--- src/rtl/stk_eng_cmd.sv ---
// Per-engine stack command initiator: issues one push/pop to the pipe, waits for the
// write-back response (or a timeout), returns it to the client and tracks a shadow depth.
package stk_pkg;
  typedef enum logic [1:0] {
    OP_NOP  = 2'd0,
    OP_PUSH = 2'd1,
    OP_POP  = 2'd2
  } opcode_t;
endpackage

module stk_eng_cmd
  import stk_pkg::*;
#(
  parameter int TIMEOUT_W = 10,
  parameter int DEPTH_W   = 8
) (
  input  logic               clk,
  input  logic               arst_n,
  input  logic               i_req_vld,
  input  opcode_t            i_req_opcode,
  input  logic [127:0]       i_req_dat,
  output logic               o_req_rdy,
  output opcode_t            o_cmd_opcode,
  output logic [127:0]       o_cmd_dat,
  input  logic               i_cmd_ack,
  input  logic               i_pipe_rsp_vld,
  input  logic [127:0]       i_pipe_rsp_dat,
  input  logic               i_pipe_rsp_err,
  output logic               o_rsp_vld,
  output logic [127:0]       o_rsp_dat,
  output logic               o_rsp_err,
  input  logic               i_rsp_rdy,
  output logic [DEPTH_W-1:0] o_depth,
  output logic               o_timeout,
  output logic               o_proto_err
);

  typedef enum logic [1:0] {
    S_IDLE = 2'd0,
    S_CMD  = 2'd1,
    S_WAIT = 2'd2,
    S_RSP  = 2'd3
  } state_t;

  state_t               state_q, state_d;
  opcode_t              cmd_opcode_q, cmd_opcode_d;
  opcode_t              pend_op_q, pend_op_d;
  logic [127:0]         cmd_dat_q, cmd_dat_d;
  logic [127:0]         rsp_dat_q, rsp_dat_d;
  logic                 rsp_err_q, rsp_err_d;
  logic                 timeout_q, timeout_d;
  logic                 proto_err_q, proto_err_d;
  logic [DEPTH_W-1:0]   depth_q, depth_d;
  logic [TIMEOUT_W-1:0] tmo_cnt_q, tmo_cnt_d;
  logic [TIMEOUT_W-1:0] tmo_cnt_inc;

  always_ff @(posedge clk or negedge arst_n) begin
    if (!arst_n) begin
      state_q      <= S_IDLE;
      cmd_opcode_q <= OP_NOP;
      pend_op_q    <= OP_NOP;
      cmd_dat_q    <= '0;
      rsp_dat_q    <= '0;
      rsp_err_q    <= 1'b0;
      timeout_q    <= 1'b0;
      proto_err_q  <= 1'b0;
      depth_q      <= '0;
      tmo_cnt_q    <= '0;
    end else begin
      state_q      <= state_d;
      cmd_opcode_q <= cmd_opcode_d;
      pend_op_q    <= pend_op_d;
      cmd_dat_q    <= cmd_dat_d;
      rsp_dat_q    <= rsp_dat_d;
      rsp_err_q    <= rsp_err_d;
      timeout_q    <= timeout_d;
      proto_err_q  <= proto_err_d;
      depth_q      <= depth_d;
      tmo_cnt_q    <= tmo_cnt_d;
    end
  end

  always_comb begin
    state_d      = state_q;
    cmd_opcode_d = cmd_opcode_q;
    pend_op_d    = pend_op_q;
    cmd_dat_d    = cmd_dat_q;
    rsp_dat_d    = rsp_dat_q;
    rsp_err_d    = rsp_err_q;
    timeout_d    = timeout_q;
    proto_err_d  = proto_err_q;
    depth_d      = depth_q;
    tmo_cnt_d    = tmo_cnt_q;
    tmo_cnt_inc  = tmo_cnt_q + TIMEOUT_W'(1);

    // Stray handshakes never move data or depth, they only raise the sticky flag
    if (i_pipe_rsp_vld && (state_q != S_WAIT)) proto_err_d = 1'b1;
    if (i_cmd_ack && (state_q != S_CMD))       proto_err_d = 1'b1;

    unique case (state_q)
      S_IDLE: begin
        if (i_req_vld) begin
          case (i_req_opcode)
            OP_PUSH, OP_POP: begin
              cmd_opcode_d = i_req_opcode;
              cmd_dat_d    = i_req_dat;
              pend_op_d    = i_req_opcode;
              state_d      = S_CMD;
            end
            default: begin
              rsp_dat_d = '0;
              rsp_err_d = 1'b0;
              state_d   = S_RSP;
            end
          endcase
        end
      end
      S_CMD: begin
        if (i_cmd_ack) begin
          cmd_opcode_d = OP_NOP;
          cmd_dat_d    = '0;
          tmo_cnt_d    = '0;
          state_d      = S_WAIT;
        end
      end
      S_WAIT: begin
        if (i_pipe_rsp_vld) begin
          rsp_dat_d = i_pipe_rsp_dat;
          rsp_err_d = i_pipe_rsp_err;
          state_d   = S_RSP;
          if (!i_pipe_rsp_err) begin
            if ((pend_op_q == OP_PUSH) && !(&depth_q))
              depth_d = depth_q + DEPTH_W'(1);
            else if ((pend_op_q == OP_POP) && (depth_q != '0))
              depth_d = depth_q - DEPTH_W'(1);
          end
        end else if (&tmo_cnt_inc) begin
          // Counter reaching all-ones ends the wait with a forced zero/error response
          rsp_dat_d = '0;
          rsp_err_d = 1'b1;
          timeout_d = 1'b1;
          state_d   = S_RSP;
        end else begin
          tmo_cnt_d = tmo_cnt_inc;
        end
      end
      S_RSP: begin
        if (i_rsp_rdy) state_d = S_IDLE;
      end
      default: state_d = S_IDLE;
    endcase
  end

  assign o_req_rdy    = (state_q == S_IDLE);
  assign o_cmd_opcode = cmd_opcode_q;
  assign o_cmd_dat    = cmd_dat_q;
  assign o_rsp_vld    = (state_q == S_RSP);
  assign o_rsp_dat    = rsp_dat_q;
  assign o_rsp_err    = rsp_err_q;
  assign o_depth      = depth_q;
  assign o_timeout    = timeout_q;
  assign o_proto_err  = proto_err_q;

endmodule
--- config.mk ---
export PLATFORM = asap7
export DESIGN_NAME = stk_eng_cmd
export DESIGN_NICKNAME = d
export VERILOG_FILES = /design/src/rtl/stk_eng_cmd.sv
export SDC_FILE = /design/constraint.sdc
export NUM_CORES = 1
export LEC_CHECK = 0
export BUFFER_PORTS_ARGS = -buffer_cell BUFx2_ASAP7_75t_R
export CORE_MARGIN = 2
export CORE_UTILIZATION = 45
export CORNER = BC
export DETAILED_ROUTE_END_ITERATION = 6
export PLACE_DENSITY = 0.78
export SLEW_MARGIN = 20
export SYNTH_ARGS = -nofsm -noshare
export SYNTH_HDL_FRONTEND = slang
export SYNTH_SLANG_ARGS = --single-unit
--- constraint.sdc ---
# times in ps, capacitances in fF
create_clock -name clk -period 240 [get_ports clk]
set_input_delay 36 -clock clk [delete_from_list [all_inputs] [get_ports clk]]
set_output_delay 36 -clock clk [all_outputs]
set_load 0.5 [all_outputs]
--- asap7_excerpts/config.mk ---
# From asap7/config.mk (excerpt)
# A value set with ?= is a default, which the design's own settings replace.
export DONT_USE_CELLS          = *x1p*_ASAP7* *xp*_ASAP7*
export DONT_USE_CELLS          += SDF* ICG*
export IO_PLACER_H             ?= M4
export IO_PLACER_V             ?= M5
export MIN_ROUTING_LAYER       ?= M2
export MIN_CLK_ROUTING_LAYER   ?= M4
export MAX_ROUTING_LAYER       ?= M7
--- asap7_excerpts/tech.lef ---
# From asap7/lef/asap7_tech_1x_201209.lef (excerpt)
LAYER M2
  TYPE ROUTING ;
  DIRECTION HORIZONTAL ;
  WIDTH 0.018 ;
  PITCH 0.045 0.036 ;
END M2
LAYER M3
  TYPE ROUTING ;
  DIRECTION VERTICAL ;
  PITCH 0.036 ;
  WIDTH 0.018 ;
END M3
LAYER M4
  TYPE ROUTING ;
  DIRECTION HORIZONTAL ;
  PITCH 0.048 ;
  WIDTH 0.024 ;
END M4
LAYER M5
  TYPE ROUTING ;
  DIRECTION VERTICAL ;
  PITCH 0.048 ;
  WIDTH 0.024 ;
END M5
LAYER M6
  TYPE ROUTING ;
  DIRECTION HORIZONTAL ;
  PITCH 0.064 ;
  WIDTH 0.032 ;
END M6
LAYER M7
  TYPE ROUTING ;
  DIRECTION VERTICAL ;
  PITCH 0.064 ;
  WIDTH 0.032 ;
  TYPE ROUTING ;
  DIRECTION VERTICAL ;
END M7
# From asap7/lef/asap7sc7p5t_28_R_1x_220121a.lef (excerpt)
SITE asap7sc7p5t
  CLASS CORE ;
  SIZE 0.054 BY 0.270 ;
END asap7sc7p5t
--- asap7_excerpts/setRC.tcl ---
# From asap7/setRC.tcl (excerpt)
# kohm/um and fF/um, for estimates until the routed wires are extracted.
set_layer_rc -layer M2 -resistance 4.62311E-02 -capacitance 1.84542E-01
set_layer_rc -layer M3 -resistance 3.63251E-02 -capacitance 1.53955E-01
set_layer_rc -layer M4 -resistance 2.03083E-02 -capacitance 1.89434E-01
set_layer_rc -layer M5 -resistance 1.93005E-02 -capacitance 1.71593E-01
set_layer_rc -layer M6 -resistance 1.18619E-02 -capacitance 1.76146E-01
set_layer_rc -layer M7 -resistance 1.25311E-02 -capacitance 1.47030E-01
set_wire_rc -signal -resistance 3.23151E-02 -capacitance 1.73323E-01
set_wire_rc -clock -resistance 5.13971E-02 -capacitance 1.44549E-01
--- asap7_excerpts/cells.lib ---
/* Excerpt of the cell library that the flow read, with its values unchanged. Cells: for some kinds
   of gate, the type with the most total area after synthesis (run 1). Some cells of the worst setup
   path after layout (run 1) are included. Delay tables are given for some arcs of that path. Where
   several tables fit an arc's edges, the slowest sets its delay; tables that set no delay on this
   path are left out. Further tables are examples, with their first few index points only. Units and
   nominal conditions, the same in each file, are given once. Everything else is left out. */
/* asap7/lib/NLDM/asap7sc7p5t_AO_RVT_FF_nldm_211120.lib.gz */
library (asap7sc7p5t_AO_RVT_FF_nldm_211120) {
  delay_model : table_lookup;
  capacitive_load_unit (1,ff);
  leakage_power_unit : "1pW";
  time_unit : "1ps";
  voltage_unit : "1V";
  nom_temperature : 0;
  nom_voltage : 0.77;
  operating_conditions (PVT_0P77V_0C) {
    process : 1;
    temperature : 0;
    voltage : 0.77;
  }
  lu_table_template (delay_template_7x7_x1) {
    variable_1 : input_net_transition;
    variable_2 : total_output_net_capacitance;
  }
  power_lut_template (power_template_7x7_x1) {
    variable_1 : input_transition_time;
    variable_2 : total_output_net_capacitance;
  }
  cell (AO32x1_ASAP7_75t_R) {
    area : 0.11664;
    leakage_power () {
      value : 81.0493;
    }
    pin (Y) {
      direction : output;
      function : "(A1 * A2 * A3) + (B1 * B2)";
      max_capacitance : 46.08;
      timing () {
        related_pin : "A3";
        timing_sense : positive_unate;
        timing_type : combinational;
        when : "(A1 * A2 * B1 * !B2)";
        cell_fall (delay_template_7x7_x1) {
          index_1 ("5, 10, 20, 40, 80, 160, 320");
          index_2 ("0.72, 1.44, 2.88, 5.76, 11.52, 23.04, 46.08");
          values ( \
            "21.8081, 24.2785, 28.3827, 35.6179, 49.2174, 75.9491, 129.232", \
            "22.9858, 25.4616, 29.5861, 36.8245, 50.4345, 77.1681, 130.447", \
            "25.3954, 27.8719, 31.988, 39.2396, 52.8307, 79.5636, 132.841", \
            "29.5732, 32.0633, 36.2529, 43.5279, 57.1283, 83.8606, 137.139", \
            "36.1742, 38.8419, 43.1367, 50.5212, 64.1755, 90.9716, 144.233", \
            "46.1732, 49.0263, 53.5433, 61.1223, 74.923, 101.74, 155.126", \
            "62.4697, 65.6194, 70.5997, 78.5786, 92.414, 119.303, 172.698" \
          );
        }
      }
      internal_power () {
        related_pin : "B2";
        when : "(!A1 * !A2 * !A3 * B1)";
        rise_power (power_template_7x7_x1) {
          index_1 ("5, 10");
          index_2 ("0.72, 1.44");
          values ( \
            "0.130127, 0.134861", \
            "0.126424, 0.130827" \
          );
        }
      }
    }
    pin (A1) {
      direction : input;
      capacitance : 0.555933;
    }
    pin (A2) {
      direction : input;
      capacitance : 0.469737;
    }
    pin (A3) {
      direction : input;
      capacitance : 0.517448;
    }
    pin (B1) {
      direction : input;
      capacitance : 0.485909;
    }
    pin (B2) {
      direction : input;
      capacitance : 0.443089;
    }
  }
}
/* asap7/lib/NLDM/asap7sc7p5t_INVBUF_RVT_FF_nldm_220122.lib.gz */
library (asap7sc7p5t_INVBUF_RVT_FF_nldm_211120) {
  lu_table_template (delay_template_7x7_x1) {
    variable_1 : input_net_transition;
    variable_2 : total_output_net_capacitance;
  }
  cell (BUFx2_ASAP7_75t_R) {
    area : 0.0729;
    leakage_power () {
      value : 86.9786;
    }
    pin (Y) {
      direction : output;
      function : "A";
      max_capacitance : 92.16;
    }
    pin (A) {
      direction : input;
      capacitance : 0.577042;
    }
  }
  cell (BUFx3_ASAP7_75t_R) {
    area : 0.08748;
    pin (Y) {
      direction : output;
      function : "A";
      max_capacitance : 92.16;
      timing () {
        related_pin : "A";
        timing_sense : positive_unate;
        timing_type : combinational;
        cell_fall (delay_template_7x7_x1) {
          index_1 ("5, 10, 20, 40, 80, 160, 320");
          index_2 ("1.44, 2.88, 5.76, 11.52, 23.04, 46.08, 92.16");
          values ( \
            "12.1753, 13.7857, 16.5021, 21.2998, 30.376, 48.2728, 83.9723", \
            "13.7892, 15.4008, 18.1104, 22.91, 31.9999, 49.9048, 85.5989", \
            "16.8735, 18.4813, 21.196, 26.0084, 35.091, 52.977, 88.6855", \
            "21.4569, 23.1935, 26.0286, 30.9357, 40.0614, 57.9568, 93.6266", \
            "27.9178, 29.7985, 32.795, 37.8172, 47.0131, 64.9496, 100.498", \
            "36.7644, 38.8452, 42.1467, 47.4446, 56.6964, 74.5096, 110.114", \
            "49.6091, 51.953, 55.6697, 61.3955, 71.0156, 88.8578, 124.479" \
          );
        }
      }
    }
    pin (A) {
      direction : input;
      capacitance : 0.693513;
    }
  }
  cell (INVx1_ASAP7_75t_R) {
    area : 0.04374;
    leakage_power () {
      value : 32.6162;
    }
    pin (Y) {
      direction : output;
      function : "!A";
      max_capacitance : 46.08;
    }
    pin (A) {
      direction : input;
      capacitance : 0.683716;
    }
  }
}
/* asap7/lib/NLDM/asap7sc7p5t_SEQ_RVT_FF_nldm_220123.lib */
library (asap7sc7p5t_SEQ_RVT_FF_nldm_220123) {
  lu_table_template (delay_template_7x7) {
    variable_1 : input_net_transition;
    variable_2 : total_output_net_capacitance;
  }
  power_lut_template (passive_power_template_7x1) {
    variable_1 : input_transition_time;
  }
  cell (DFFASRHQNx1_ASAP7_75t_R) {
    area : 0.37908;
    leakage_power () {
      value : 190.671;
    }
    pin (QN) {
      direction : output;
      function : "IQN";
      max_capacitance : 46.08;
      timing () {
        related_pin : "CLK";
        timing_sense : non_unate;
        timing_type : rising_edge;
        cell_fall (delay_template_7x7) {
          index_1 ("5, 10, 20, 40, 80, 160, 320");
          index_2 ("0.72, 1.44, 2.88, 5.76, 11.52, 23.04, 46.08");
          values ( \
            "36.5224, 40.4407, 46.7566, 56.3899, 71.9257, 99.6584, 153.253", \
            "38.0546, 41.9779, 48.2945, 57.9249, 73.4601, 101.169, 154.744", \
            "40.8568, 44.7739, 51.0991, 60.73, 76.2625, 103.966, 157.508", \
            "45.0069, 48.9207, 55.2367, 64.8754, 80.4174, 108.155, 161.747", \
            "50.5199, 54.4289, 60.7485, 70.3828, 85.9414, 113.695, 167.257", \
            "57.7569, 61.6462, 67.9493, 77.5765, 93.1119, 120.851, 174.49", \
            "66.8251, 70.6945, 76.9778, 86.5942, 102.135, 129.85, 183.41" \
          );
        }
      }
    }
    pin (CLK) {
      direction : input;
      capacitance : 0.503152;
      internal_power () {
        when : "(!D * !RESETN * !SETN * !QN)";
        rise_power (passive_power_template_7x1) {
          index_1 ("5, 10");
          values ( \
            "0.3345, 0.32966" \
          );
        }
      }
    }
    pin (D) {
      direction : input;
      capacitance : 0.623429;
    }
    pin (RESETN) {
      direction : input;
      capacitance : 0.802909;
    }
    pin (SETN) {
      direction : input;
      capacitance : 1.16446;
    }
    ff (IQN,IQNN) {
      clear : "!SETN";
      clocked_on : "CLK";
      next_state : "!D";
      preset : "!RESETN";
    }
  }
}
## The excerpt's cells in the synthesized netlist (run 1)

Instances and area:

| library cell | number | area (um^2) |
|---|---|---|
| DFFASRHQNx1 | 283 | 107.280 |
| AO32x1 | 260 | 30.326 |
| INVx1 | 288 | 12.597 |
| BUFx2 | 74 | 5.395 |
| BUFx3 | 1 | 0.087 |
| types not in the excerpt (25) | 133 | 14.682 |
| total | 1039 | 170.367 |

## Worst setup path after layout (run 1), arc by arc

With extracted wires. A load is pins plus wire; the timer also models wire resistance, so a delay can differ from the table's value at that load.

| start of the path | value |
|---|---|
| kind | register to register |
| clock arrival at the launching flip-flop | 81.2 ps |

Arcs:

| library cell | pins | transitions | wire delay to the input (ps) | input slew (ps) | fanout | load (fF) | cell delay (ps) | arrival at the output (ps) |
|---|---|---|---|---|---|---|---|---|
| DFFASRHQNx1 | CLK to QN | rise to fall | 0.0 | 13.6 | 6 | 4.82 | 55.4 | 136.7 |
| BUFx3 | A to Y | fall to fall | 0.6 | 38.5 | 8 | 6.86 | 26.2 | 163.4 |
| AND3x2 | A to Y | fall to fall | 1.1 | 16.6 | 2 | 2.66 | 17.3 | 181.9 |
| BUFx6f | A to Y | fall to fall | 0.2 | 9.7 | 82 | 63.68 | 19.4 | 201.5 |
| AO32x1 | A3 to Y | fall to fall | 68.5 | 215.5 | 1 | 0.68 | 51.6 | 321.6 |
| BUFx2 | A to Y | fall to fall | 0.1 | 11.5 | 1 | 2.03 | 16.3 | 338.0 |

| end of the path | value |
|---|---|
| arrival | 338.4 ps |
| required time | 312.9 ps |
| path slack | -25.5 ps |

==> Flow_metrics.wiki, run 1 <==
{| class="wikitable"
! Metric !! Value
|-
| Outcome || finished with violations
|-
| Failing checks || negative setup slack
|-
| Number of maximum-capacitance violations || 0
|-
| Vias per cell || 7.40
|-
| Routed length on M2 || 1900 um
|-
| Power density over the cells || 32,200 mW/mm^2
|-
| Placer congestion estimate || 0.598
|-
| H-tree lvl count || 1
|-
| Area of the core || 372 um^2
|-
| Site row count || 71
|-
| Mean cell area of the mapped netlist || 0.164 um^2
|-
| Post-synthesis instance area || 170 um^2
|-
| Setup-failing EPs final || 78
|-
| Min Tclk post-route || 265 ps
|-
| Critical path startpoint category || flop
|-
| Slew at the pin closest to its max-slew limit || 246 ps
|-
| Crit path max fanout || 82
|-
| Congestion Overflow GR || 0
|-
| Placed Cells incl. Taps || 1,952
|-
| Largest net degree at the start of global routing || 130
|-
| HPWL after detailed placement || 4250 um
|-
| Final setup margin || -25.5 ps
|-
| Worst setup path class || flop to flop
|-
| Clock latency on the worst-skew pair || 81 ps
|-
| Number of inserted diodes || 0
|-
| Syn Inst Count || 1,039
|-
| Horizontal die dimension || 23.5 um
|-
| Required time worst endpoint || 313 ps
|-
| Final clock skew || 8.33 ps
|-
| Net switching power of the design || 3370 uW
|-
| Count of endpoints failing hold in the final timing report || 0
|-
| Tightest hold margin || 0.564 ps
|-
| Inserted Clock Buffers || 31
|-
| Critical Path End Type || flop
|-
| M4 wire length || 1950 um
|-
| Buf/Inv on CP || 3
|-
| Routed length on M3 || 3910 um
|-
| DRT Wirelength || 8380 um
|-
| Number of sinks handled by clock tree synthesis || 283
|-
| Highest Signal Layer || M7
|-
| Fraction of final layout cells with drive strength greater than 1 || 0.548
|-
| Number of global-route vias before repair || 15,900
|-
| Worst vdd ir || 13.2 mV
|-
| Ratio of final minimum period to clock period || 1.11
|-
| Number of distinct standard cells referenced by the synthesized netlist || 30
|-
| Setup slack at placement || 5.74 ps
|-
| Leakage component of the power || 0.130 uW
|-
| Initial DRC Count || 1,020
|-
| Switching share of power || 0.364
|-
| Number of cells in the finished layout apart from fillers || 2,793
|-
| Largest stage delay, worst path || 55 ps
|-
| Port buffer count || 535
|-
| I/O Pins || 536
|-
| DR WL/cell || 3.00 um
|-
| Class of the most critical hold timing path || input pin to flop
|-
| First-pass GRT wire length || 9780 um
|-
| Cell chosen for the clock root || BUFx4
|-
| All-Layer GR Usage || 0.139
|-
| Final slew viol count || 0
|-
| Sum of negative setup slack || -1001 ps
|-
| Layout filler cell count || 1,106
|-
| Flip-flop and latch count after synthesis || 283
|-
| Count of synthesis-stage warnings from yosys || 1
|-
| DRC violation count after routing || 0
|-
| Int Power || 5890 uW
|-
| Die Ht || 23.5 um
|-
| Sequential share of power || 0.352
|-
| Starting density of the core || 0.458
|-
| Antenna viol nets, final || 0
|-
| Critical path, cell by cell || BUFx3, AND3x2, BUFx6f, AO32x1, BUFx2
|-
| Layout Nets || 2,898
|-
| Layout-stage area growth over the synthesis result || 69.0%
|-
| Library cell contributing the largest single delay on the critical path || DFFASRHQNx1
|-
| Clk slew on worst S/H paths || 14 ps
|-
| Clk buf depth || 3
|-
| Arrival @ worst endpoint || 338 ps
|-
| Worst slew margin relative to its limit || 0.233
|-
| Vias post-DR || 20,700
|-
| Dominant delay contributor by cell family on the critical path || buffers and inverters
|-
| Area of the die || 550 um^2
|-
| Clock Power Share || 0.150
|-
| Detailed Routing Iterations Pass 1 || 6
|-
| Combinational Power Share || 0.498
|-
| Share of synthesized area occupied by flip-flops and latches || 0.630
|-
| CTS tree || built
|-
| Achievable frequency || 3.77 GHz
|}
-- tightest hold or removal path, cell delays in order --
cell     delay (ps)
BUFx2            13
OR3x1            24
OAI21x1           8
OA21x2           11
-- cell families (layout without fill, tap and decap cells) --
logic type	after synthesis	count (layout)	synth area share
buffers and inverters	376	1706	0.117
AO/OA/AOI/OAI	308	308	0.208
flip-flops	283	283	0.630
AND/OR/NAND/NOR	60	60	0.0338
XOR/XNOR	10	10	0.00950
adder cells (fa/ha/maj)	1	1	0.00120
other	1	283	0.000257
-- stage by stage --
stage                util  instance area, um^2  power (uW)
finish              0.775                  288        9260
global route        0.775                  288        9440
CTS                 0.698                  259        8430
detailed placement  0.600                  223        6800
global placement    0.600                  223        6750
floorplan               -                  183        5420
-- metal layers --
metal	vias to the layer above	track usage
M7	-	0
M1	6563	-
M3	3494	0.270
M4	579	0.0991
M5	16	0.0480
M2	10000	0.273
M6	2	0
-- synth_stat cells --
master / number / area (um^2)
AND2x2: 6 / 0.525
AND3x1: 6 / 0.525
AND4x1: 2 / 0.204
AND5x1: 1 / 0.117
AO21x1: 16 / 1.40
AO22x1: 6 / 0.787
AO32x1: 260 / 30.3
AOI211x1: 1 / 0.175
AOI21x1: 2 / 0.233
BUFx2: 74 / 5.39
BUFx3: 1 / 0.0875
BUFx6f: 13 / 1.90
DFFASRHQNx1: 283 / 107
FAx1: 1 / 0.204
INVx1: 288 / 12.6
NAND2x1: 8 / 0.700
NAND3x1: 1 / 0.160
NOR2x1: 5 / 0.437
OA211x2: 5 / 0.583
OA21x2: 8 / 0.816
OAI21x1: 10 / 1.17
OR2x2: 4 / 0.350
OR3x1: 11 / 0.962
OR4x1: 7 / 0.714
OR5x1: 8 / 0.933
OR5x2: 1 / 0.131
TIEHIx1: 1 / 0.0437
XNOR2x1: 1 / 0.175
XNOR2x2: 8 / 1.28
XOR2x2: 1 / 0.160
-- layout make-up --
type                            instances  area [um^2]  share of cell area
Sequential cell                       283          107               0.373
Timing Repair Buffer                 1366          101               0.351
Multi-Input combinational cell        379         43.1               0.150
Inverter                              288         12.6              0.0438
Tie cell                              283         12.4              0.0430
Clock buffer                           51         7.17              0.0249
Tap cell                              142         4.14              0.0144
Clock inverter                          1       0.0729            0.000253
-- power groups by stage --
| stage | combinational (uW) | sequential, uW | clock, uW |
|---|---|---|---|
| final | 4610 | 3260 | 1390 |
| after global routing | 4730 | 3280 | 1430 |
| after CTS | 3910 | 3180 | 1340 |
| after detailed placement | 3580 | 3220 | 0 |
| after global placement | 3540 | 3210 | 0 |
| after floorplan | 2210 | 3210 | 0 |
-- sequential cells by signal, summed over array words and instances, names as in the netlist --
| signal | count |
|---|---|
| o_cmd_opcode | 2 |
| pend_op_q | 2 |
| o_depth | 8 |
| state_q | 2 |
| o_timeout | 1 |
| o_rsp_err | 1 |
| o_cmd_dat | 128 |
| o_proto_err | 1 |
| tmo_cnt_q | 10 |
| o_rsp_dat | 128 |
-- cells in the final DEF, fill, tap and decap left out, types with 5 or more instances in the layout --
cell	instances
OR3x1	11
BUFx6f	10
AO32x1	260
TIEHIx1	283
OR5x1	8
NAND2x1	8
AND2x2	6
BUFx3	34
BUFx2	1331
OA21x2	8
XNOR2x2	8
OAI21x1	10
AO21x1	16
AO22x1	6
OR4x1	7
NOR2x1	5
OA211x2	5
AND3x1	5
INVx1	287
DFFASRHQNx1	283
BUFx8	33
-- what timing repair did --
| action | CTS | global route |
|---|---|---|
| resized for setup | 0 | 9 |
| endpoints found under the setup margin | 0 | 116 |
| hold buffers | 403 | 379 |
| setup buffers | 0 | 7 |
| hold endpoints to repair | 314 | 214 |
-- worst paths after layout --
kind,from,to,slack [ps],cells past startpoint
worst max-delay path,state_q[0],o_cmd_dat[100],-25,5
worst min-delay path,i_pipe_rsp_vld,tmo_cnt_q[9],0.6,4
worst max register to register,state_q[0],o_cmd_dat[100],-25,5
worst min register to register,pend_op_q[0],pend_op_q[0],39,1
max in group asynchronous,arst_n,o_cmd_dat[74],147,4
min in group asynchronous,arst_n,o_rsp_dat[122],4,4
No activity file was read; power rests on OpenSTA's default activity.
==> inputs of run 2 (changes only) <==
CORE_UTILIZATION = 46   (was 45)
CTS_BUF_LIST = BUFx8_ASAP7_75t_R   (was unset)
PLACE_DENSITY = 0.79   (was 0.78)
==> run 2 against run 1 <==
Sequential power is 1% lower. Largest power group unchanged. Clock-buffer cell count fell by 15. Wire length shrank 13%. Combinational power is 12% lower. Flip-flop and latch count did not move. Hold slack got worse by 0.82 ps. Register-to-register slack better by 28 ps. Via count is 9.8% lower. The flow finishes with violations (negative hold slack). Sequential share of layout area is 2.6 points higher.
==> Flow_metrics.wiki, run 2 (synthesized netlist as in run 1, its figures left out) <==
{| class="wikitable"
! Metric !! Value
|-
| Final slew viol count || 0 (unchanged)
|-
| Cell chosen for the clock root || BUFx8 (was BUFx4)
|-
| Vias post-DR || 18,600 (was 20,700)
|-
| Setup-failing EPs final || 0 (was 78)
|-
| DRC violation count after routing || 0 (unchanged)
|-
| Min Tclk post-route || 237 ps (was 265 ps)
|-
| Required time worst endpoint || 300 ps (was 313 ps)
|-
| All-Layer GR Usage || 0.141 (was 0.139)
|-
| Most used cells in the layout excluding fill and tap cells || 1,051 x BUFx2, 299 x INVx1, 283 x DFFASRHQNx1, 283 x TIEHIx1, 260 x AO32x1 (was 1,331 x BUFx2, 287 x INVx1, 283 x DFFASRHQNx1, 283 x TIEHIx1, 260 x AO32x1)
|-
| HPWL after detailed placement || 4320 um (was 4250 um)
|-
| Slew at the pin closest to its max-slew limit || 239 ps (was 246 ps)
|-
| Placer congestion estimate || 0.611 (was 0.598)
|-
| Utilization of the core after routing || 0.743 (was 0.775)
|-
| Arrival @ worst endpoint || 297 ps (was 338 ps)
|-
| Layout filler cell count || 1,205 (was 1,106)
|-
| Outcome || finished with violations (unchanged)
|-
| Count of endpoints failing hold in the final timing report || 1 (was 0)
|-
| Site row count || 70 (was 71)
|-
| Worst setup path class || flop to flop (unchanged)
|-
| Area of the die || 540 um^2 (was 550 um^2)
|-
| Initial DRC Count || 885 (was 1,020)
|-
| Starting density of the core || 0.470 (was 0.458)
|-
| Congestion Overflow GR || 0 (unchanged)
|-
| Critical Path End Type || flop (unchanged)
|-
| Number of global-route vias before repair || 16,000 (was 15,900)
|-
| DR WL/cell || 2.90 um (was 3.00 um)
|-
| Number of maximum-capacitance violations || 0 (unchanged)
|-
| Placement Cell Area || 224 um^2 (was 223 um^2)
|-
| Crit path max fanout || 46 (was 82)
|-
| Clk slew on worst S/H paths || 12 ps (was 14 ps)
|-
| First-pass GRT wire length || 9560 um (was 9780 um)
|-
| Number of cells on the worst reg-to-reg path || 6 (was 5)
|-
| Sum of negative setup slack || 0 ps (was -1001 ps)
|-
| Worst slew margin relative to its limit || 0.252 (was 0.233)
|-
| Failing checks || negative hold slack (was negative setup slack)
|-
| Number of sinks handled by clock tree synthesis || 283 (unchanged)
|-
| Number of inserted diodes || 0 (unchanged)
|-
| Ratio of final minimum period to clock period || 0.989 (was 1.11)
|-
| Area of the core || 362 um^2 (was 372 um^2)
|-
| Class of the most critical hold timing path || input pin to asynchronous set/reset pin (was input pin to flop)
|-
| Largest net degree at the start of global routing || 130 (unchanged)
|-
| Tightest hold margin || -0.253 ps (was 0.564 ps)
|-
| Detailed Routing Iterations Pass 1 || 5 (was 6)
|-
| Worst vdd ir || 9.53 mV (was 13.2 mV)
|-
| Leading cell type in the layout, fill and taps excluded || BUFx2 (unchanged)
|-
| Unrepaired setup endpoints after global routing || no
|-
| Inserted Clock Buffers || 31 (unchanged)
|-
| Die Ht || 23.2 um (was 23.5 um)
|-
| Fraction of final layout cells with drive strength greater than 1 || 0.493 (was 0.548)
|-
| Vias per cell || 7.37 (was 7.40)
|-
| Horizontal die dimension || 23.2 um (was 23.5 um)
|-
| Achievable frequency || 4.21 GHz (was 3.77 GHz)
|-
| Final clock skew || 3.84 ps (was 8.33 ps)
|-
| Post-layout instance area || 269 um^2 (was 288 um^2)
|-
| DRT Wirelength || 7320 um (was 8380 um)
|-
| H-tree lvl count || 1 (unchanged)
|-
| Port buffer count || 535 (unchanged)
|-
| Power density over the cells || 32,000 mW/mm^2 (was 32,200 mW/mm^2)
|-
| CTS tree || built (unchanged)
|-
| Total power || 8610 uW (was 9260 uW)
|-
| Clk buf depth || 3 (unchanged)
|-
| Leakage component of the power || 0.118 uW (was 0.130 uW)
|-
| Layout-stage area growth over the synthesis result || 58.0% (was 69.0%)
|-
| Antenna viol nets, final || 0 (unchanged)
|-
| I/O Pins || 536 (unchanged)
|-
| Critical path startpoint category || flop (unchanged)
|-
| Layout Nets || 2,637 (was 2,898)
|-
| Clock latency on the worst-skew pair || 65 ps (was 81 ps)
|}
[run 2: cell types whose count changed in the layout (fill, tap and decap cells not counted), moves of 3 or more]
cell,change
BUFx6f,+5
BUFx2,-280
INVx1,+12
BUFx4f,-3
BUFx4,-4
BUFx8,+3
[run 2: per-stage QoR]
stage,std cells,setup slack (ps),hold WS [ps]
global placement,1960,12.1,38.2
detailed placement,1960,9.12,38.3
floorplan,1321,0.240,19.1
finish,2528,2.67,-0.253
global route,2528,0.0951,-0.473
CTS,2413,7.00,-16.4
[run 2: final timing paths]
path                             endpoint  slack, ps             from
setup / recovery           o_rsp_dat[112]          3     tmo_cnt_q[2]
hold / removal              o_rsp_dat[95]       -0.3           arst_n
setup reg to reg           o_rsp_dat[112]          3     tmo_cnt_q[2]
hold reg to reg              pend_op_q[0]         38     pend_op_q[0]
max in group asynchronous  o_cmd_dat[110]        157           arst_n
min in group clk             pend_op_q[0]          3  i_req_opcode[0]
[run 2: critical path, stage by stage (launching register included)]
cell and delay, ps:
DFFASRHQNx1 51, OR4x1 32, OR4x1 34, OA21x2 21, OR2x6 24, BUFx12f 18
AO32x1 35
[run 2: area by class of cell]
type	instances	area, um^2	share of cell area
Timing Repair Buffer	1105	82.7	0.307
Inverter	288	12.6	0.0469
Clock inverter	14	0.656	0.00244
Tie cell	283	12.4	0.0460
Multi-Input combinational cell	379	43.2	0.160
Clock buffer	36	6.30	0.0234
Sequential cell	283	107	0.399
Tap cell	140	4.08	0.0152
[run 2: where the power goes]
part	total (uW)	internal (uW)	leakage, uW	switching [uW]
registers	3220	2890	0.0306	333
logic	4060	1940	0.0818	2120
clock network	1330	690	0.00576	638
total	8610	5520	0.118	3090
[run 2: layer usage]
layer | vias up | wire (um) | GRT usage
M1 | 6038 | - | -
M2 | 9175 | 1680 | 0.267
M3 | 2966 | 3420 | 0.278
M4 | 440 | 1750 | 0.0992
M5 | 10 | 459 | 0.0487
M6 | 2 | 3 | 0.000684
M7 | - | 9 | 0.00283
[run 2: timing repair]
| action | in CTS | in global routing |
|---|---|---|
| resized for setup | 0 | 3 |
| setup endpoints to repair | 0 | 40 |
| hold buffers | 403 | 114 |
| setup buffers | 0 | 0 |
| hold endpoints to repair | 321 | 62 |
==> inputs of run 3 (changes only) <==
ABC_AREA = 1   (was unset)
CORE_UTILIZATION = 55   (was 46)
CTS_BUF_LIST = unset   (was BUFx8_ASAP7_75t_R)
PLACE_DENSITY = 0.87   (was 0.79)
clock period = 300 ps   (was 240 ps; I/O delays follow)
==> run 3 against run 2 <==
The run now ends clean. Clock-buffer cell count is 17 higher. Register-to-register slack better by 10 ps. Cell area is 6.1% higher. Largest cell class unchanged. Clock power is 9% lower. Hold slack better by 1.7 ps. Critical path type unchanged. Synthesized cell count is 16% higher. Die area is 6.3% lower.
==> Flow_metrics.wiki, run 3 <==
{| class="wikitable"
! Metric !! Value
|-
| Area taken by flip-flops and latches || 107 um^2 (unchanged)
|-
| Final clock skew || 6.70 ps (was 3.84 ps)
|-
| Mean cell area of the mapped netlist || 0.156 um^2 (was 0.164 um^2)
|-
| Number of sinks handled by clock tree synthesis || 283 (unchanged)
|-
| Critical path startpoint category || flop (unchanged)
|-
| Most used cells in the layout excluding fill and tap cells || 1,070 x BUFx2, 298 x INVx1, 283 x DFFASRHQNx1, 283 x TIEHIx1, 153 x NAND2x1 (was 1,051 x BUFx2, 299 x INVx1, 283 x DFFASRHQNx1, 283 x TIEHIx1, 260 x AO32x1)
|-
| Arrival @ worst endpoint || 348 ps (was 297 ps)
|-
| Antenna viol nets, final || 0 (unchanged)
|-
| Clock latency on the worst-skew pair || 78 ps (was 65 ps)
|-
| Setup-failing EPs final || 0 (unchanged)
|-
| Cell with the most instances after synthesis || INVx1 (unchanged)
|-
| Inserted Clock Buffers || 31 (unchanged)
|-
| Number of inserted diodes || 0 (unchanged)
|-
| HPWL after detailed placement || 4620 um (was 4320 um)
|-
| Worst vdd ir || 7.68 mV (was 9.53 mV)
|-
| Final setup margin || 12.8 ps (was 2.67 ps)
|-
| Area of the die || 506 um^2 (was 540 um^2)
|-
| Placer congestion estimate || 0.619 (was 0.611)
|-
| Power density over the cells || 23,200 mW/mm^2 (was 32,000 mW/mm^2)
|-
| Number of global-route vias before repair || 17,400 (was 16,000)
|-
| Min Tclk post-route || 287 ps (was 237 ps)
|-
| Crit path max fanout || 28 (was 46)
|-
| Worst setup path class || flop to flop (unchanged)
|-
| Class of the most critical hold timing path || input pin to flop (was input pin to asynchronous set/reset pin)
|-
| Total power || 6620 uW (was 8610 uW)
|-
| Library cell with the largest summed area after synthesis || DFFASRHQNx1 (unchanged)
|-
| Setup slack at placement || 19.7 ps (was 9.12 ps)
|-
| DRC violation count after routing || 0 (unchanged)
|-
| Count of synthesis-stage warnings from yosys || 1 (unchanged)
|-
| Final slew viol count || 0 (unchanged)
|-
| Flip-flop and latch count after synthesis || 283 (unchanged)
|-
| Number of gates resized after CTS || 0 (unchanged)
|-
| Vias per cell || 7.51 (was 7.37)
|-
| Detailed Routing Iterations Pass 1 || 7 (was 5)
|-
| Commonest cells post-synth || 298 x INVx1, 283 x DFFASRHQNx1, 153 x NAND2x1 (was 288 x INVx1, 283 x DFFASRHQNx1, 260 x AO32x1)
|-
| Area of the core || 333 um^2 (was 362 um^2)
|-
| Largest cells by area after synthesis || DFFASRHQNx1 57%, OAI21x1 9.1%, AO32x1 8.0% (was DFFASRHQNx1 63%, AO32x1 18%, INVx1 7.4%)
|-
| Required time worst endpoint || 361 ps (was 300 ps)
|-
| Initial DRC Count || 708 (was 885)
|-
| Congestion Overflow GR || 0 (unchanged)
|-
| M4 wire length || 1720 um (was 1750 um)
|-
| Outcome || finished clean (was finished with violations)
|-
| Layout Nets || 2,801 (was 2,637)
|-
| Area used by multi-input combinational logic || 60.3 um^2 (was 43.2 um^2)
|-
| Most used DFF post-synth || DFFASRHQNx1 (unchanged)
|-
| Layout filler cell count || 919 (was 1,205)
|-
| I/O Pins || 536 (unchanged)
|-
| Leakage component of the power || 0.132 uW (was 0.118 uW)
|-
| Share of synthesized area occupied by flip-flops and latches || 0.570 (was 0.630)
|-
| Clk buf depth || 3 (unchanged)
|-
| Die Ht || 22.5 um (was 23.2 um)
|-
| Fraction of final layout cells with drive strength greater than 1 || 0.461 (was 0.493)
|-
| Port buffer count || 535 (unchanged)
|-
| Cell chosen for the clock root || BUFx4 (was BUFx8)
|-
| Routed length on M2 || 1850 um (was 1680 um)
|-
| Worst slew margin relative to its limit || 0.323 (was 0.252)
|-
| Ratio of final minimum period to clock period || 0.957 (was 0.989)
|-
| All-Layer GR Usage || 0.180 (was 0.141)
|-
| Largest net degree at the start of global routing || 131 (was 130)
|-
| Post-synthesis instance area || 188 um^2 (was 170 um^2)
|-
| Syn Inst Count || 1,207 (was 1,039)
|-
| Clk slew on worst S/H paths || 17 ps (was 12 ps)
|-
| Routed length on M3 || 4200 um (was 3420 um)
|-
| Starting density of the core || 0.565 (was 0.470)
|-
| Layout-stage area growth over the synthesis result || 51.7% (was 58.0%)
|-
| DR WL/cell || 3.24 um (was 2.90 um)
|-
| Critical Path End Type || flop (unchanged)
|-
| Leading cell type in the layout, fill and taps excluded || BUFx2 (unchanged)
|-
| Horizontal die dimension || 22.5 um (was 23.2 um)
|-
| H-tree lvl count || 1 (unchanged)
|-
| Unrepaired setup endpoints after global routing || no (unchanged)
|-
| Number of distinct standard cells referenced by the synthesized netlist || 33 (was 30)
|-
| Tightest hold margin || 1.42 ps (was -0.253 ps)
|-
| Number of maximum-capacitance violations || 0 (unchanged)
|-
| First-pass GRT wire length || 11,200 um (was 9560 um)
|-
| CTS tree || built (unchanged)
|-
| Sum of negative setup slack || 0 ps (unchanged)
|-
| Vias post-DR || 20,200 (was 18,600)
|-
| DRT Wirelength || 8710 um (was 7320 um)
|-
| Site row count || 67 (was 70)
|-
| Fraction of registers with async set/reset || 1.00 (unchanged)
|-
| Slew at the pin closest to its max-slew limit || 217 ps (was 239 ps)
|-
| Count of endpoints failing hold in the final timing report || 0 (was 1)
|-
| Fraction of synthesized cell area taken by the top area cell type || 0.570 (was 0.630)
|-
| Achievable frequency || 3.48 GHz (was 4.21 GHz)
|}
[run 3: cell type report]
cell class / instances / area share
Clock buffer: 53 / 0.0280
Clock inverter: 2 / 0.000562
Inverter: 299 / 0.0458
Multi-Input combinational cell: 550 / 0.211
Sequential cell: 283 / 0.376
Tap cell: 134 / 0.0137
Tie cell: 283 / 0.0433
Timing Repair Buffer: 1087 / 0.282
[run 3: worst paths after layout]
check	startpoint	end	slack, ps	cells after the start
worst max-delay path	tmo_cnt_q[0]	o_rsp_dat[43]	13	12
worst min-delay path	i_req_dat[74]	o_cmd_dat[74]	1	4
worst max register to register	tmo_cnt_q[0]	o_rsp_dat[43]	13	12
worst min register to register	o_rsp_dat[14]	o_rsp_dat[14]	38	1
max in group asynchronous	arst_n	o_depth[1]	196	4
min in group asynchronous	arst_n	o_cmd_dat[119]	2	3
[run 3: critical path, cell delays in order, from the launching register on]
cell	delay, ps
DFFASRHQNx1	53
NOR2x2	21
NAND2x2	20
NOR2x2	12
NAND3x1	16
OAI21x1	17
INVx2	12
NOR2x2	16
NAND2x2	13
AOI21x1	10
BUFx6f	19
BUFx6f	24
OAI21x1	18
[run 3: per-stage QoR]
| step | std cells | instance area, um^2 | utilization |
|---|---|---|---|
| 3_3_place_gp | 2110 | 239 | 0.718 |
| 4_1_cts | 2600 | 279 | 0.837 |
| 6_report | 2691 | 286 | 0.857 |
| 5_1_grt | 2691 | 286 | 0.857 |
| 3_5_place_dp | 2110 | 239 | 0.718 |
| 2_1_floorplan | 1489 | 201 | - |
[run 3: power breakdown]
group | internal (uW) | total, uW | switching (uW) | leakage [uW]
logic | 1320 | 3060 | 1740 | 0.0952
registers | 1950 | 2340 | 389 | 0.0301
clock network | 673 | 1210 | 541 | 0.00688
[run 3: cells by family after synthesis]
group                    count (synthesis)  share of synthesized area
buffers and inverters                  373                      0.111
AO/OA/AOI/OAI                          307                      0.188
flip-flops                             283                      0.570
AND/OR/NAND/NOR                        227                      0.117
XOR/XNOR                                15                     0.0128
adder cells (fa/ha/maj)                  1                    0.00108
other                                    1                   0.000232
[run 3: metal layers]
| layer | up-vias | global-route usage |
|---|---|---|
| M4 | 719 | 0.103 |
| M7 | - | 0.00178 |
| M6 | 2 | 0.000242 |
| M5 | 18 | 0.0906 |
| M3 | 3183 | 0.380 |
| M2 | 10000 | 0.312 |
| M1 | 6252 | - |
[run 3: repair_timing]
action | 4_1_cts | 5_1_grt
hold buffers | 435 | 89
hold endpoints to repair | 327 | 48
endpoints found under the setup margin | 0 | 1
setup buffers | 0 | 2
